$ cat config.mk
export PLATFORM = ihp-sg13g2
export DESIGN_NAME = lighthouse_decoder
export DESIGN_NICKNAME = d
export VERILOG_FILES = /design/src/rtl/lighthouse_pkg.sv /design/src/rtl/lighthouse_decoder_ootx_decoder.sv /design/src/rtl/lighthouse_decoder.sv
export SDC_FILE = /design/constraint.sdc
export NUM_CORES = 1
export LEC_CHECK = 0
export ABC_CLOCK_PERIOD_IN_PS = 5500
export BUFFER_PORTS_ARGS = -buffer_cell sg13g2_buf_1
export CORE_MARGIN = 20
export CORE_UTILIZATION = 55
export CTS_CLUSTER_DIAMETER = 60
export DETAILED_ROUTE_END_ITERATION = 8
export PLACE_DENSITY = 0.8
export SLEW_MARGIN = 20
export SYNTH_ARGS = -nofsm -noshare
export SYNTH_HDL_FRONTEND = slang
export SYNTH_SLANG_ARGS = --single-unit
$ cat constraint.sdc
create_clock -name clk -period 5.5 [get_ports clk]
set_clock_uncertainty 0.15 [all_clocks]
set_input_delay 0.55 -clock clk [delete_from_list [all_inputs] [get_ports clk]]
set_output_delay 0.55 -clock clk [all_outputs]
set_load 0.01 [all_outputs]
$ cat src/rtl/lighthouse_pkg.sv
// Shared definitions for the lighthouse pulse decoder: FSM encodings,
// sync code bit positions, default timing constants and the sync code ladder.
// The optional OOTX decoder is enabled with LIGHTHOUSE_OOTX_EN.
package lighthouse_pkg;

  typedef enum logic [1:0] {
    UNLOCKED = 2'd0,
    LOCKED   = 2'd1,
    SWEPT    = 2'd2
  } lh_state_t;

  typedef enum logic [1:0] {
    OOTX_HUNT  = 2'd0,
    OOTX_SHIFT = 2'd1,
    OOTX_STUFF = 2'd2
  } ootx_state_t;

  // Bit positions inside the 3-bit sync code {skip, data, axis}
  localparam int CODE_SKIP = 2;
  localparam int CODE_DATA = 1;
  localparam int CODE_AXIS = 0;

  // Default timing in 48 MHz clock cycles
  localparam int DEF_SYNC_BASE    = 2750;
  localparam int DEF_SYNC_STEP    = 500;
  localparam int DEF_SWEEP_MAX    = 2400;
  localparam int DEF_LOCK_TIMEOUT = 432000;

  localparam logic [19:0] SINCE_MAX = 20'hFFFFF;

  // Comparator ladder: largest i in 0..7 with len >= base + i*step.
  // Only meaningful when len is already known to be in the sync range.
  function automatic logic [2:0] sync_code_of(input logic [23:0] len,
                                              input int base,
                                              input int step);
    logic [2:0] code;
    code = 3'd0;
    for (int i = 1; i < 8; i++) begin
      if (32'(len) >= 32'(base + i * step)) code = 3'(i);
    end
    return code;
  endfunction

endpackage

$ cat src/rtl/lighthouse_decoder_ootx_decoder.sv
// OOTX bit-stream deframer: hunts for 17 zeros then a 1, shifts 16-bit
// words MSB first, and checks the stuffing 1 after each word.
// Compiled only when LIGHTHOUSE_OOTX_EN is defined.
`ifdef LIGHTHOUSE_OOTX_EN
module ootx_decoder
  import lighthouse_pkg::*;
(
  input  logic        clk,
  input  logic        reset,
  input  logic        bit_valid,
  input  logic        data_bit,
  input  logic        clear,
  output logic        word_valid,
  output logic [15:0] word,
  output logic        error
);

  ootx_state_t state, next_state;
  logic [4:0]  zero_cnt, next_zero_cnt;
  logic [15:0] shift_reg, next_shift;
  logic [3:0]  bit_cnt, next_bit_cnt;
  logic        fire_word, fire_error;

  // Next-state logic: framing hunt, word shift and stuffing check
  always_comb begin
    next_state    = state;
    next_zero_cnt = zero_cnt;
    next_shift    = shift_reg;
    next_bit_cnt  = bit_cnt;
    fire_word     = 1'b0;
    fire_error    = 1'b0;
    if (clear) begin
      next_state    = OOTX_HUNT;
      next_zero_cnt = 5'd0;
      next_bit_cnt  = 4'd0;
    end else if (bit_valid) begin
      case (state)
        OOTX_HUNT: begin
          if (data_bit) begin
            if (zero_cnt == 5'd17) begin
              next_state   = OOTX_SHIFT;
              next_bit_cnt = 4'd0;
            end
            next_zero_cnt = 5'd0;
          end else if (zero_cnt != 5'd17) begin
            next_zero_cnt = zero_cnt + 5'd1;
          end
        end
        OOTX_SHIFT: begin
          next_shift   = {shift_reg[14:0], data_bit};
          next_bit_cnt = bit_cnt + 4'd1;
          if (bit_cnt == 4'd15) begin
            fire_word  = 1'b1;
            next_state = OOTX_STUFF;
          end
        end
        OOTX_STUFF: begin
          if (data_bit) begin
            next_state   = OOTX_SHIFT;
            next_bit_cnt = 4'd0;
          end else begin
            // The bad stuffing zero already counts toward the next preamble
            fire_error    = 1'b1;
            next_state    = OOTX_HUNT;
            next_zero_cnt = 5'd1;
          end
        end
        default: next_state = OOTX_HUNT;
      endcase
    end
  end

  // State and output registers
  always_ff @(posedge clk or posedge reset) begin
    if (reset) begin
      state      <= OOTX_HUNT;
      zero_cnt   <= 5'd0;
      shift_reg  <= 16'd0;
      bit_cnt    <= 4'd0;
      word_valid <= 1'b0;
      word       <= 16'd0;
      error      <= 1'b0;
    end else begin
      state      <= next_state;
      zero_cnt   <= next_zero_cnt;
      shift_reg  <= next_shift;
      bit_cnt    <= next_bit_cnt;
      word_valid <= fire_word;
      error      <= fire_error;
      if (fire_word) word <= next_shift;
    end
  end

endmodule
`endif

$ cat src/rtl/lighthouse_decoder.sv
// Lighthouse pulse classifier: decodes sync codes, tracks lock, and reports
// the first sweep hit after each sync relative to the sync rising edge.
// Define LIGHTHOUSE_OOTX_EN to build the OOTX deframer; otherwise the OOTX
// outputs are tied to zero.
//
// Strobe semantics: sync_valid, sweep_valid, pulse_reject and
// ootx_word_valid are single-cycle valids with no ready; the consumer must
// take them on the cycle they assert. Their data outputs hold until the next
// strobe of the same kind.
module lighthouse_decoder
  import lighthouse_pkg::*;
#(
  parameter int SYNC_BASE    = DEF_SYNC_BASE,
  parameter int SYNC_STEP    = DEF_SYNC_STEP,
  parameter int SWEEP_MAX    = DEF_SWEEP_MAX,
  parameter int LOCK_TIMEOUT = DEF_LOCK_TIMEOUT
) (
  input  logic        clk,
  input  logic        reset,
  input  logic        high_end_strobe,
  input  logic        low_end_strobe,
  input  logic [23:0] pulse_length,
  output logic        sync_valid,
  output logic [2:0]  sync_code,
  output logic        sweep_valid,
  output logic        sweep_axis,
  output logic [19:0] sweep_ticks,
  output logic [11:0] sweep_width,
  output logic        pulse_reject,
  output logic        locked,
  output logic        ootx_word_valid,
  output logic [15:0] ootx_word,
  output logic        ootx_error
);

  localparam logic [23:0] SWEEP_MAX_L = 24'(SWEEP_MAX);
  localparam logic [23:0] SYNC_LO     = 24'(SYNC_BASE);
  localparam logic [23:0] SYNC_HI     = 24'(SYNC_BASE + 8 * SYNC_STEP);
  localparam logic [19:0] TIMEOUT_L   = 20'(LOCK_TIMEOUT);

  lh_state_t   state, next_state;
  logic [19:0] since_sync;
  logic        cur_axis;
  logic        is_sweep, is_sync, timed_out;
  logic [2:0]  code;
  logic [23:0] since_ext;
  logic [19:0] ticks_calc;
  logic        sync_fire, sweep_fire, reject_fire, relock;

  // Low-gap strobes are reserved for future gap checks and deliberately ignored
  logic unused_low_end;
  assign unused_low_end = low_end_strobe;

  // Pulse classification and sweep timing from the current pulse length
  always_comb begin
    is_sweep   = pulse_length < SWEEP_MAX_L;
    is_sync    = (pulse_length >= SYNC_LO) && (pulse_length < SYNC_HI);
    code       = sync_code_of(pulse_length, SYNC_BASE, SYNC_STEP);
    since_ext  = {4'd0, since_sync};
    ticks_calc = (since_ext >= pulse_length) ? 20'(since_ext - pulse_length) : 20'd0;
  end

  // Lock FSM next state; a valid skip=0 sync overrides a same-cycle timeout
  always_comb begin
    next_state  = state;
    sync_fire   = 1'b0;
    sweep_fire  = 1'b0;
    reject_fire = 1'b0;
    relock      = 1'b0;
    timed_out   = (state != UNLOCKED) && (since_sync >= TIMEOUT_L);
    if (timed_out) next_state = UNLOCKED;
    if (high_end_strobe) begin
      if (is_sweep) begin
        if (state == LOCKED && !timed_out) begin
          sweep_fire = 1'b1;
          next_state = SWEPT;
        end
      end else if (is_sync) begin
        sync_fire = 1'b1;
        if (!code[CODE_SKIP]) begin
          relock     = 1'b1;
          next_state = LOCKED;
        end
      end else begin
        reject_fire = 1'b1;
      end
    end
  end

  // FSM state register
  always_ff @(posedge clk or posedge reset) begin
    if (reset) state <= UNLOCKED;
    else       state <= next_state;
  end

  // Sync-relative timer, current axis, and registered outputs
  always_ff @(posedge clk or posedge reset) begin
    if (reset) begin
      since_sync   <= 20'd0;
      cur_axis     <= 1'b0;
      sync_valid   <= 1'b0;
      sync_code    <= 3'd0;
      sweep_valid  <= 1'b0;
      sweep_axis   <= 1'b0;
      sweep_ticks  <= 20'd0;
      sweep_width  <= 12'd0;
      pulse_reject <= 1'b0;
      locked       <= 1'b0;
    end else begin
      if (relock) begin
        since_sync <= pulse_length[19:0];
        cur_axis   <= code[CODE_AXIS];
      end else if (since_sync != SINCE_MAX) begin
        since_sync <= since_sync + 20'd1;
      end
      sync_valid   <= sync_fire;
      sweep_valid  <= sweep_fire;
      pulse_reject <= reject_fire;
      locked       <= (next_state != UNLOCKED);
      if (sync_fire) sync_code <= code;
      if (sweep_fire) begin
        sweep_axis  <= cur_axis;
        sweep_ticks <= ticks_calc;
        sweep_width <= pulse_length[11:0];
      end
    end
  end

`ifdef LIGHTHOUSE_OOTX_EN
  logic ootx_bit_valid, ootx_clear;
  assign ootx_bit_valid = relock;
  assign ootx_clear     = (state != UNLOCKED) && (next_state == UNLOCKED);

  ootx_decoder u_ootx (
    .clk        (clk),
    .reset      (reset),
    .bit_valid  (ootx_bit_valid),
    .data_bit   (code[CODE_DATA]),
    .clear      (ootx_clear),
    .word_valid (ootx_word_valid),
    .word       (ootx_word),
    .error      (ootx_error)
  );
`else
  assign ootx_word_valid = 1'b0;
  assign ootx_word       = 16'd0;
  assign ootx_error      = 1'b0;
`endif

endmodule
### Word-level counts from Yosys, hierarchy flattened

Cells that the tools add are included.
Widths: inputs -> output; s select.

* bits in registers: 63
* bits in latches: 0
* RAM bits: 0
* ROM bits: 0
* input port bits: 28
* output and inout bits: 58
* logic and storage cells: 63
* memories: 0

* add/subtract/negate cells: 2
* multiply operators: 0
* divide/modulo/power cells: 0
* order comparisons: 12
* eq/ne operators: 2
* shift operators: 0
* muxes and demuxes: 29
* bitwise gates (word level): 0
* reduce and logical (&&, ||, !) cells: 7

Operators with widths (count)
* $ge 24x13->1 const B: 5
* $ge 24x12->1 const B: 3
* $mux 20: 3
* $ge 20x24->1: 1
* $lt 24x12->1 const B: 1
* $lt 24x13->1 const B: 1
* $add 20x1->20 const B: 1
* $ge 20x19->1 const B: 1
* $ne 20x20->1 const B: 1
* $sub 20x20->20: 1
* $mux 3: 6
* $mux 1: 14
* $mux 2: 6
* $reduce_bool 2->1: 3
* $logic_and 1x1->1: 3
* $eq 2x1->1 const B: 1
* $logic_not 1->1: 1

### Depth between registers and ports, before layout

Gate-level depths: netlist (run 1).

* depth in word-level cells: 13
* mapped depth: 14
* mapped depth without buffers: 10

### Worst setup path before layout (run 1)

Ideal clock, no wire load.

* path kind: input to register
* start: in pulse_length[1]
* end: reg sweep_ticks[9]
* setup time: 128 ps
* data arrival time: 2026 ps
* data required time: 5222 ps
* setup slack: 3196 ps
* stages: 14
* path buffers: 4
* path through: buf_16 -> nand2b_2 -> a221oi_1 -> o21ai_1 -> a21oi_2 -> o21ai_1 -> and4_1 -> buf_4 -> a221oi_1 -> or2_1 -> buf_8 -> nand2_2 -> buf_8 -> o21ai_1

* cells in the longest elaborated chain, start to end: 3
* elaborated cells between the ends (all ways): 6
* classes of those cells: 1 x add/sub; 2 x order compare; 3 x mux

RTL lines
* start, declared: RTL line lighthouse_decoder.sv:22 `input logic [23:0] pulse_length,`
* $lt 24x12->1: RTL line lighthouse_decoder.sv:56 `is_sweep = pulse_length < SWEEP_MAX_L;`
* $mux 1: RTL line lighthouse_decoder.sv:73 `if (is_sweep) begin`
* $mux 1: RTL line lighthouse_decoder.sv:72 `if (high_end_strobe) begin`
* end signal, assigned: RTL line lighthouse_decoder.sv:123 `sweep_ticks <= ticks_calc;`
* end, declared: RTL line lighthouse_decoder.sv:27 `output logic [19:0] sweep_ticks,`

Several ways; a longest one is shown, not always the timed one.
A chain may end at the register's enable or synchronous reset.

### Final worst setup path (run 1)

* start: in pulse_length[5]
* end: reg sweep_ticks[5]

Same word-level chain as after synthesis.

==> reports/metrics.cfg, run 1 <==
[worst_setup_path]
critPathLaunchType = primary input
cp_cell_sequence = buf_1, buf_1, nor2b_2, nor4_1, nor4_1, o21ai_1, o21ai_1, and4_1, a221oi_1, or2_1, nand2_2, buf_1, o21ai_1
max_stage_delay_ps = 270
endpoint_kind = flop
path_class = in -> reg
cp_top_family = simple AND/OR/NAND/NOR gates
critPathArrivalTime_ps = 2690
cp.required_ps = 5550
crit_buf_inv = 3
cp_slowest_cell = nor4_1
critPathMaxFanout = 8

[global_routing]
antenna_found_initial = 0
grt_max_degree = 17
grt_pass1_vias = 3720
grt_pass1_wl_um = 23160
grtUsageTotal_pct = 8.318
grt.overflow.total = 0

[die]
rows = 30
core-area_um2 = 13230
taps = 0
die_y_um = 157.0
start_util_pct = 56.93
die_x_um = 157.0
io-pin-count = 86
dieArea_um2 = 24650

[sta]
holdWs_ps = 125.9
fin_crit_sh_pct = 48.02
tightest_slew_ps = 327.1
hold_viol = 0
max_freq_ghz = 0.3786
slew_viol_final = 0
slew_headroom_pct = 86.96
grt_setup_unrepaired = no
fin_setup_tns_ps = 0
setup_slack_ps = 2859
period_needed_ps = 2641
setup_viol_count_final = 0
drv_fanout = 1

[clock_network]
clk_pin_slew_ps = 30
clk_latency_ps = 330
post_cts_resize_count = 0
numCtsBuffers = 17
htree_levels = 4
cts_setup_buffers = 0
clockBufferDepth = 2
tritoncts = built
clk_root_buffer_cell = buf_4
holdBufCountCts = 0
cts.sinks = 63

[drt]
dr_total_vias = 3625
wire_per_inst_um = 24.51
firstDrtPassIters = 4
drt_first_iter_violations = 205
post-route-drc-count = 0
wl_um = 14610
drtAntennaViolNets = 0
via_per_inst = 6.082

[job]
maxCapViolations = 0

[final_layout]
drive_above_1_share_pct = 3.691
fill_cells = 696
nets = 625
stdcell_count = 596
final_common_cell = buf_1
multi_input_area_um2 = 3721
antenna_cells = 0
area_delta_synth_final_pct = 9.084
seqCellArea_um2 = 3086
final_cell_mix = buf_1 (97), o21ai_1 (64), dfrbpq_1 (63), nand2_1 (55), nor2_1 (41)

[placed_design]
dp_slack_ps = 2580
place.port_buffers = 66
dpl.hpwl_um = 11780
routabilityCongestion = 0.5156
dpl.cell_count = 578

[synth]
post_synth_num_cell_types = 33
synth_cells = 522
avgSynthCellArea_um2 = 14.42
synth_seq_cells = 63
ys_warn_count = 1
yosys-top-cells-area = dfrbpq_1 (41%), o21ai_1 (7.7%), xnor2_1 (5.6%)
yosysTopAreaCellShare_pct = 40.99
ys_seq_area_share_pct = 40.99
yosysTopAreaCell = dfrbpq_1
synth_area_um2 = 7530

[power]
power.total_uw = 1012
vdd_ir_drop_max_mv = 3.325
p_leak_uw = 0.3574
p_per_area_nw_per_um2 = 123.2

[worst_hold_path]
hold_class = reg -> reg

[run_status]
status = finished, violations left
failed_checks = max-fanout violations

metal layers:
metal	vias up	wire length (um)	GRT usage, %
Metal1	1894	-	-
Metal5	-	0	0
Metal4	0	403	0.1698
Metal3	75	6633	13.37
Metal2	1656	7569	20.58
Yosys cell counts (all sizes together):
library cell / instances
dfrbpq: 63
or2: 6
tielo: 1
nor2b: 16
a221oi: 7
nor2: 41
nand4: 6
a21o: 7
nor3: 7
a21oi: 30
and2: 15
a22oi: 3
or3: 4
o21ai: 64
xnor2: 29
inv: 32
buf: 58
nor4: 7
xor2: 9
nand2: 56
or4: 2
nand2b: 15
mux2: 21
and4: 4
nand3: 19
report_power, final:
group	total (uW)	internal (uW)	switching, uW
sequential	605	605	0.161
clock	346	219	126
combinational	60.5	20.3	40.1
metrics by stage:
stage	area, um2	util [%]
after floorplan	7653	-
after global placement	7816	59.09
after detailed placement	7816	59.09
after CTS	8214	62.10
after global routing	8214	62.10
final	8214	62.10
layout make-up:
type	count	area share (%)
timing repair buffer	97	8.571
multi-input combinational	368	45.31
sequential	63	37.57
clock inverter	1	0.06627
tie	18	1.590
clock buffer	17	4.771
inverter	32	2.121
cells by family (layout without fill, tap and decap cells):
kind of cell,count (synthesis),after routing,synth area share (%)
XOR/XNOR,38,38,7.325
multiplexers,21,21,5.060
buffers and inverters,90,147,9.494
other,1,18,0.09639
flip-flops,63,63,40.99
AND/OR/NAND/NOR,198,198,22.68
AO/OA/AOI/OAI,111,111,14.36
worst reg2reg max path: stages, from the launching register on:
cell,delay [ps]
dfrbpq_1,270
nand2b_2,90
a221oi_1,230
o21ai_1,210
a21oi_2,160
o21ai_1,90
and4_1,150
a221oi_1,200
or2_1,210
nand2_2,150
buf_1,200
o21ai_1,140
worst paths after layout:
path                                             start                     endpoint  slack (ps)  cells after the start
min in group asynchronous                        reset  sweep_ticks[12]$_DFFE_PP0P_         410                      2
min                        sweep_ticks[19]$_DFFE_PP0P_  sweep_ticks[19]$_DFFE_PP0P_         130                      1
max reg2reg                  since_sync[1]$_DFFE_PP0P_   sweep_ticks[6]$_DFFE_PP0P_        3120                     11
min reg2reg                sweep_ticks[19]$_DFFE_PP0P_  sweep_ticks[19]$_DFFE_PP0P_         130                      1
max                                    pulse_length[5]   sweep_ticks[5]$_DFFE_PP0P_        2860                     13
max in group asynchronous                        reset    since_sync[0]$_DFFE_PP0P_        3810                      6
flip-flops by register name, summed over array words and instances, names as in the netlist:
name,flops
cur_axis,1
locked,1
pulse_reject,1
since_sync,20
state,2
sweep_axis,1
sweep_ticks,20
sweep_valid,1
sweep_width,12
sync_code,3
sync_valid,1
Power figures use the tool's default switching activity.
==> run 2, diff against run 1 <==
Settings changed: ABC_CLOCK_PERIOD_IN_PS 5500 to 2360, CORE_UTILIZATION 55 to 51, PLACE_DENSITY 0.8 to 0.78.
Clock period 5.5 ns to 2.36 ns, I/O delays scaled along.
==> run 2 against run 1 <==
The flow still finishes with violations (max-fanout violations). Combinational power is 150% higher. Clock power is 130% higher. Sequential cell count unchanged. Worst setup slack got worse by 2700 ps. Register-to-register slack worse by 2900 ps. Critical path depth unchanged. Largest power group unchanged.
==> reports/metrics.cfg, run 2 (synthesis gave the netlist of run 1 again) <==
[global_routing]
grt_pass1_vias = 3764
grt_pass1_wl_um = 23980
grt_max_degree = 17
grtUsageTotal_pct = 8.077
grt.overflow.total = 0
antenna_found_initial = 0

[final_layout]
multi_input_area_um2 = 3721
area_delta_synth_final_pct = 11.78
reg_top3 = since_sync x20, sweep_ticks x20, sweep_width x12
antenna_cells = 0
seqCellArea_um2 = 3086
final_cell_mix = buf_1 (106), o21ai_1 (64), dfrbpq_1 (63), nand2_1 (55), nor2_1 (41)
fill_cells = 776
final_common_cell = buf_1
drive_above_1_share_pct = 4.390
nets = 644

[sta]
fin_setup_tns_ps = 0
max_freq_ghz = 0.4487
drv_fanout = 1
setup_viol_count_final = 0
fin_crit_sh_pct = 94.44
slew_headroom_pct = 87.85
period_needed_ps = 2229
hold_viol = 0
grt_setup_unrepaired = no
slew_viol_final = 0
holdWs_ps = 14.64
tightest_slew_ps = 304.5

[worst_setup_path]
cp_cell_sequence = dlygate4sd3_1, buf_1, nor2_1, nand3_1, or4_1, nor3_1, and2_1, nand3_1, buf_2, buf_2, buf_1, nand2_1, o21ai_1
critPathLaunchType = primary input
critPathMaxFanout = 8
crit_path_start = pulse_length[18]
critical_path.reg2reg.startpoint = since_sync[1]$_DFFE_PP0P_
cp_slowest_cell = dlygate4sd3_1
max_stage_delay_ps = 360
path_class = in -> reg
crit_buf_inv = 5
endpoint_kind = flop
critPathArrivalTime_ps = 2290
cp.required_ps = 2420
cp_top_family = simple AND/OR/NAND/NOR gates

[drt]
via_per_inst = 6.070
drt_first_iter_violations = 220
wl_metal4_um = 608
drtAntennaViolNets = 0
dr_total_vias = 3733
wire_per_inst_um = 24.83
post-route-drc-count = 0
wl_metal2_um = 7868
firstDrtPassIters = 4
wl_um = 15270
route.metal3.wl_um = 6785

[job]
maxCapViolations = 0

[clock_network]
clockBufferDepth = 2
numCtsBuffers = 17
clk_pin_slew_ps = 30
cts.sinks = 63
htree_levels = 4
cts_setup_buffers = 0
clk_root_buffer_cell = buf_4
tritoncts = built
clk_latency_ps = 340

[power]
power.total_uw = 2372
vdd_ir_drop_max_mv = 6.544
p_per_area_nw_per_um2 = 281.8
p_leak_uw = 0.4018

[die]
die_y_um = 161.5
rows = 31
die_x_um = 161.5
start_util_pct = 53.12
dieArea_um2 = 26090
taps = 0
core-area_um2 = 14170
io-pin-count = 86

[placed_design]
routabilityCongestion = 0.5080
place.port_buffers = 66
dpl.hpwl_um = 12230

[worst_hold_path]
min_from = pulse_length[7]
hold_class = in -> reg

[run_status]
status = finished, violations left
failed_checks = max-fanout violations

run 2: cell count changes in the layout (fill, tap and decap cells not counted):
cell	previous run	this run
buf_4	1	3
buf_2	0	3
dlygate4sd3_1	0	5
buf_1	97	106
run 2: repair_timing:
item,4_1_cts,5_1_grt
resized for setup,0,0
hold buffers,4,1
setup endpoints to repair,0,1
endpoints found under the hold margin,5,1
run 2: final timing paths:
check | depth (start not counted) | endpoint | slack, ps
worst max-delay path | 13 | sweep_ticks[15]$_DFFE_PP0P_ | 130
worst min-delay path | 2 | since_sync[7]$_DFFE_PP0P_ | 10
worst max register to register | 10 | since_sync[4]$_DFFE_PP0P_ | 260
worst min register to register | 1 | sweep_ticks[19]$_DFFE_PP0P_ | 120
max in group asynchronous | 4 | since_sync[3]$_DFFE_PP0P_ | 1420
min in group asynchronous | 2 | sweep_valid$_DFF_PP0_ | 120
run 2: worst reg2reg max path: stages, from the launching register on:
cell and delay (ps):
dfrbpq_1 280, and4_1 230, and2_1 140, nand3_1 170
nor2_1 190, and4_1 240, nand3_1 120, buf_2 130
buf_1 140, o21ai_1 70, mux2_1 110
run 2: layer usage:
metal | share of wire, % | track usage, %
Metal5 | 0.052 | 0
Metal4 | 4.0 | 0.1921
Metal3 | 44 | 12.69
Metal2 | 52 | 20.35
run 2: area by class of cell:
cell class / count / area share [%]
Multi-Input combinational cell: 368 / 44.21
Sequential cell: 63 / 36.67
Timing Repair Buffer: 116 / 10.78
Clock buffer: 17 / 4.656
Inverter: 32 / 2.069
Tie cell: 18 / 1.552
Clock inverter: 1 / 0.06467
run 2: where the power goes:
group,internal [uW],total [uW],switching [uW]
Clock,511,810,298
Sequential,1410,1410,0.452
Combinational,53.8,151,97.0
Total,1980,2370,396
run 2: stage by stage:
step | utilization [%] | instances | setup WS [ps] | instance area (um2)
floorplan | - | 539 | 369.7 | 7653
global placement | 56.00 | 592 | 216.9 | 7938
detailed placement | 56.00 | 592 | 156.9 | 7938
CTS | 59.27 | 614 | 156.6 | 8401
global route | 59.38 | 615 | 6.409 | 8417
finish | 59.38 | 615 | 131.3 | 8417
==> run 3, diff against run 2 <==
Settings changed: ABC_CLOCK_PERIOD_IN_PS 2360 to 2200, CORE_UTILIZATION 51 to 55, PLACE_DENSITY 0.78 to 0.8.
Clock period 2.36 ns to 2.2 ns, I/O delays scaled along.
==> run 3 against run 2 <==
The flow still finishes with violations (max-fanout violations). Worst setup slack worse by 40 ps. Global-route usage up 0.39 points. Combinational power up 12%. Register-to-register slack worse by 100 ps. Critical path type unchanged. Largest power group unchanged.
==> reports/metrics.cfg, run 3 (synthesis gave the netlist of run 1 again) <==
[die]
die_x_um = 157.0
rows = 30
io-pin-count = 86
core-area_um2 = 13230
start_util_pct = 56.93
dieArea_um2 = 24650
die_y_um = 157.0
taps = 0

[final_layout]
final_cell_mix = buf_1 (116), o21ai_1 (64), dfrbpq_1 (63), nand2_1 (54), nor2_1 (41)
final_common_cell = buf_1
antenna_cells = 0
nets = 662
reg_top3 = since_sync x20, sweep_ticks x20, sweep_width x12
drive_above_1_share_pct = 5.055
final_area_um2 = 8622
area_delta_synth_final_pct = 14.51
stdcell_count = 633

[worst_setup_path]
critPathLaunchType = primary input
cp.required_ps = 2250
critPathMaxFanout = 4
endpoint_kind = flop
path_class = in -> reg
critPathArrivalTime_ps = 2160
max_stage_delay_ps = 350
critPathMostFrequentCell = o21ai_1
cp_slowest_cell = dlygate4sd3_1
cp_cell_sequence = dlygate4sd3_1, buf_1, nor2b_2, a221oi_1, buf_2, o21ai_1, a21oi_2, o21ai_1, and4_1, a221oi_1, buf_1, o21ai_1, or3_1, nand3_1

[power]
vdd_ir_drop_max_mv = 7.652
swShare_pct = 16.60
clock_power_share_pct = 33.9
p_int_uw = 2125
pwr-share-seq_pct = 59.4
p_per_area_nw_per_um2 = 295.5
p_leak_uw = 0.3376
power.switching_uw = 423.0
p_comb_share_pct = 6.6

[global_routing]
grt_max_degree = 17
grt.overflow.total = 0
grt_pass1_vias = 3766
grt_pass1_wl_um = 23570
antenna_found_initial = 0
grtUsageTotal_pct = 8.462

[sta]
drv_fanout = 1
slew_headroom_pct = 90.61
setup_viol_count_final = 0
holdWs_ps = 7.068
fin_crit_sh_pct = 95.83
tightest_slew_ps = 235.4
slew_viol_final = 0
max_freq_ghz = 0.4743
period_needed_ps = 2108
hold_viol = 0

[drt]
wire_per_inst_um = 24.06
post-route-drc-count = 0
wl_um = 15230
route.metal3.wl_um = 6619
drt_first_iter_violations = 270
dr_total_vias = 3825
drtAntennaViolNets = 0
via_per_inst = 6.043
wl_metal4_um = 720
wl_metal2_um = 7881
firstDrtPassIters = 4

[clock_network]
clockBufferDepth = 2
cts.sinks = 63
clk_root_buffer_cell = buf_4
clk_latency_ps = 330
numCtsBuffers = 17
clk_pin_slew_ps = 30
htree_levels = 4
tritoncts = built

[placed_design]
dpl.cell_count = 600
routabilityCongestion = 0.5148
place.port_buffers = 66
post_dp_cell_area_um2 = 8003
dpl.hpwl_um = 12140

[run_status]
failed_checks = max-fanout violations
status = finished, violations left

[job]
maxCapViolations = 0

[worst_hold_path]
hold_class = in -> reg

-- run 3: per-layer routing --
| metal | share of wire (%) | GRT usage (%) | up-vias |
|---|---|---|---|
| Metal2 | 52 | 21.04 | 1729 |
| Metal3 | 43 | 13.57 | 121 |
| Metal4 | 4.7 | 0.1132 | 2 |
| Metal1 | - | - | 1973 |
| Metal5 | 0.039 | 0 | - |
-- run 3: power groups by stage --
stage	Sequential (uW)	Clock, uW	Combinational, uW
2_1_floorplan	1530	0	118
3_3_place_gp	1530	0	148
3_5_place_dp	1530	0	153
4_1_cts	1510	878	163
5_1_grt	1510	923	188
6_report	1510	865	169
-- run 3: stage by stage --
step,worst slack (ps),setup TNS (ps),total power [uW],util [%]
after floorplan,225.7,0,1648,-
after global placement,126.5,0,1676,60.51
after detailed placement,77.52,0,1681,60.51
after CTS,26.46,0,2554,64.62
after global routing,-10.17,-15.33,2623,65.19
final,91.77,0,2548,65.19
-- run 3: layout make-up --
cell class,count,area (um2)
clock buffer,17,391.9
inverter,32,174.2
clock inverter,1,5.443
fill,664,4605
sequential,63,3086
multi-input combinational,368,3736
timing repair buffer,134,1098
tie,18,130.6
-- run 3: path summary, 6_finish.rpt --
| path | startpoint | end | slack, ps | cells past startpoint |
|---|---|---|---|---|
| min in group asynchronous | reset | since_sync[12]$_DFFE_PP0P_ | 70 | 2 |
| hold / removal | pulse_length[7] | since_sync[7]$_DFFE_PP0P_ | 7 | 2 |
| setup / recovery | pulse_length[0] | sweep_ticks[14]$_DFFE_PP0P_ | 90 | 14 |
| max in group asynchronous | reset | sweep_ticks[5]$_DFFE_PP0P_ | 1290 | 4 |
| hold reg to reg | sweep_ticks[19]$_DFFE_PP0P_ | sweep_ticks[19]$_DFFE_PP0P_ | 130 | 1 |
| setup reg to reg | since_sync[1]$_DFFE_PP0P_ | since_sync[1]$_DFFE_PP0P_ | 160 | 10 |
-- run 3: repair_timing --
item | in CTS | in global routing
setup buffers | 0 | 6
setup endpoints to repair | 0 | 30
hold endpoints to repair | 9 | 1
hold buffers | 9 | 1
gates resized for setup | 0 | 3
-- run 3: critical path: cells and delay by family --
family	cells	cell delay, ps
compound gates	6	740
buf+inv	4	660
simple gates	4	540
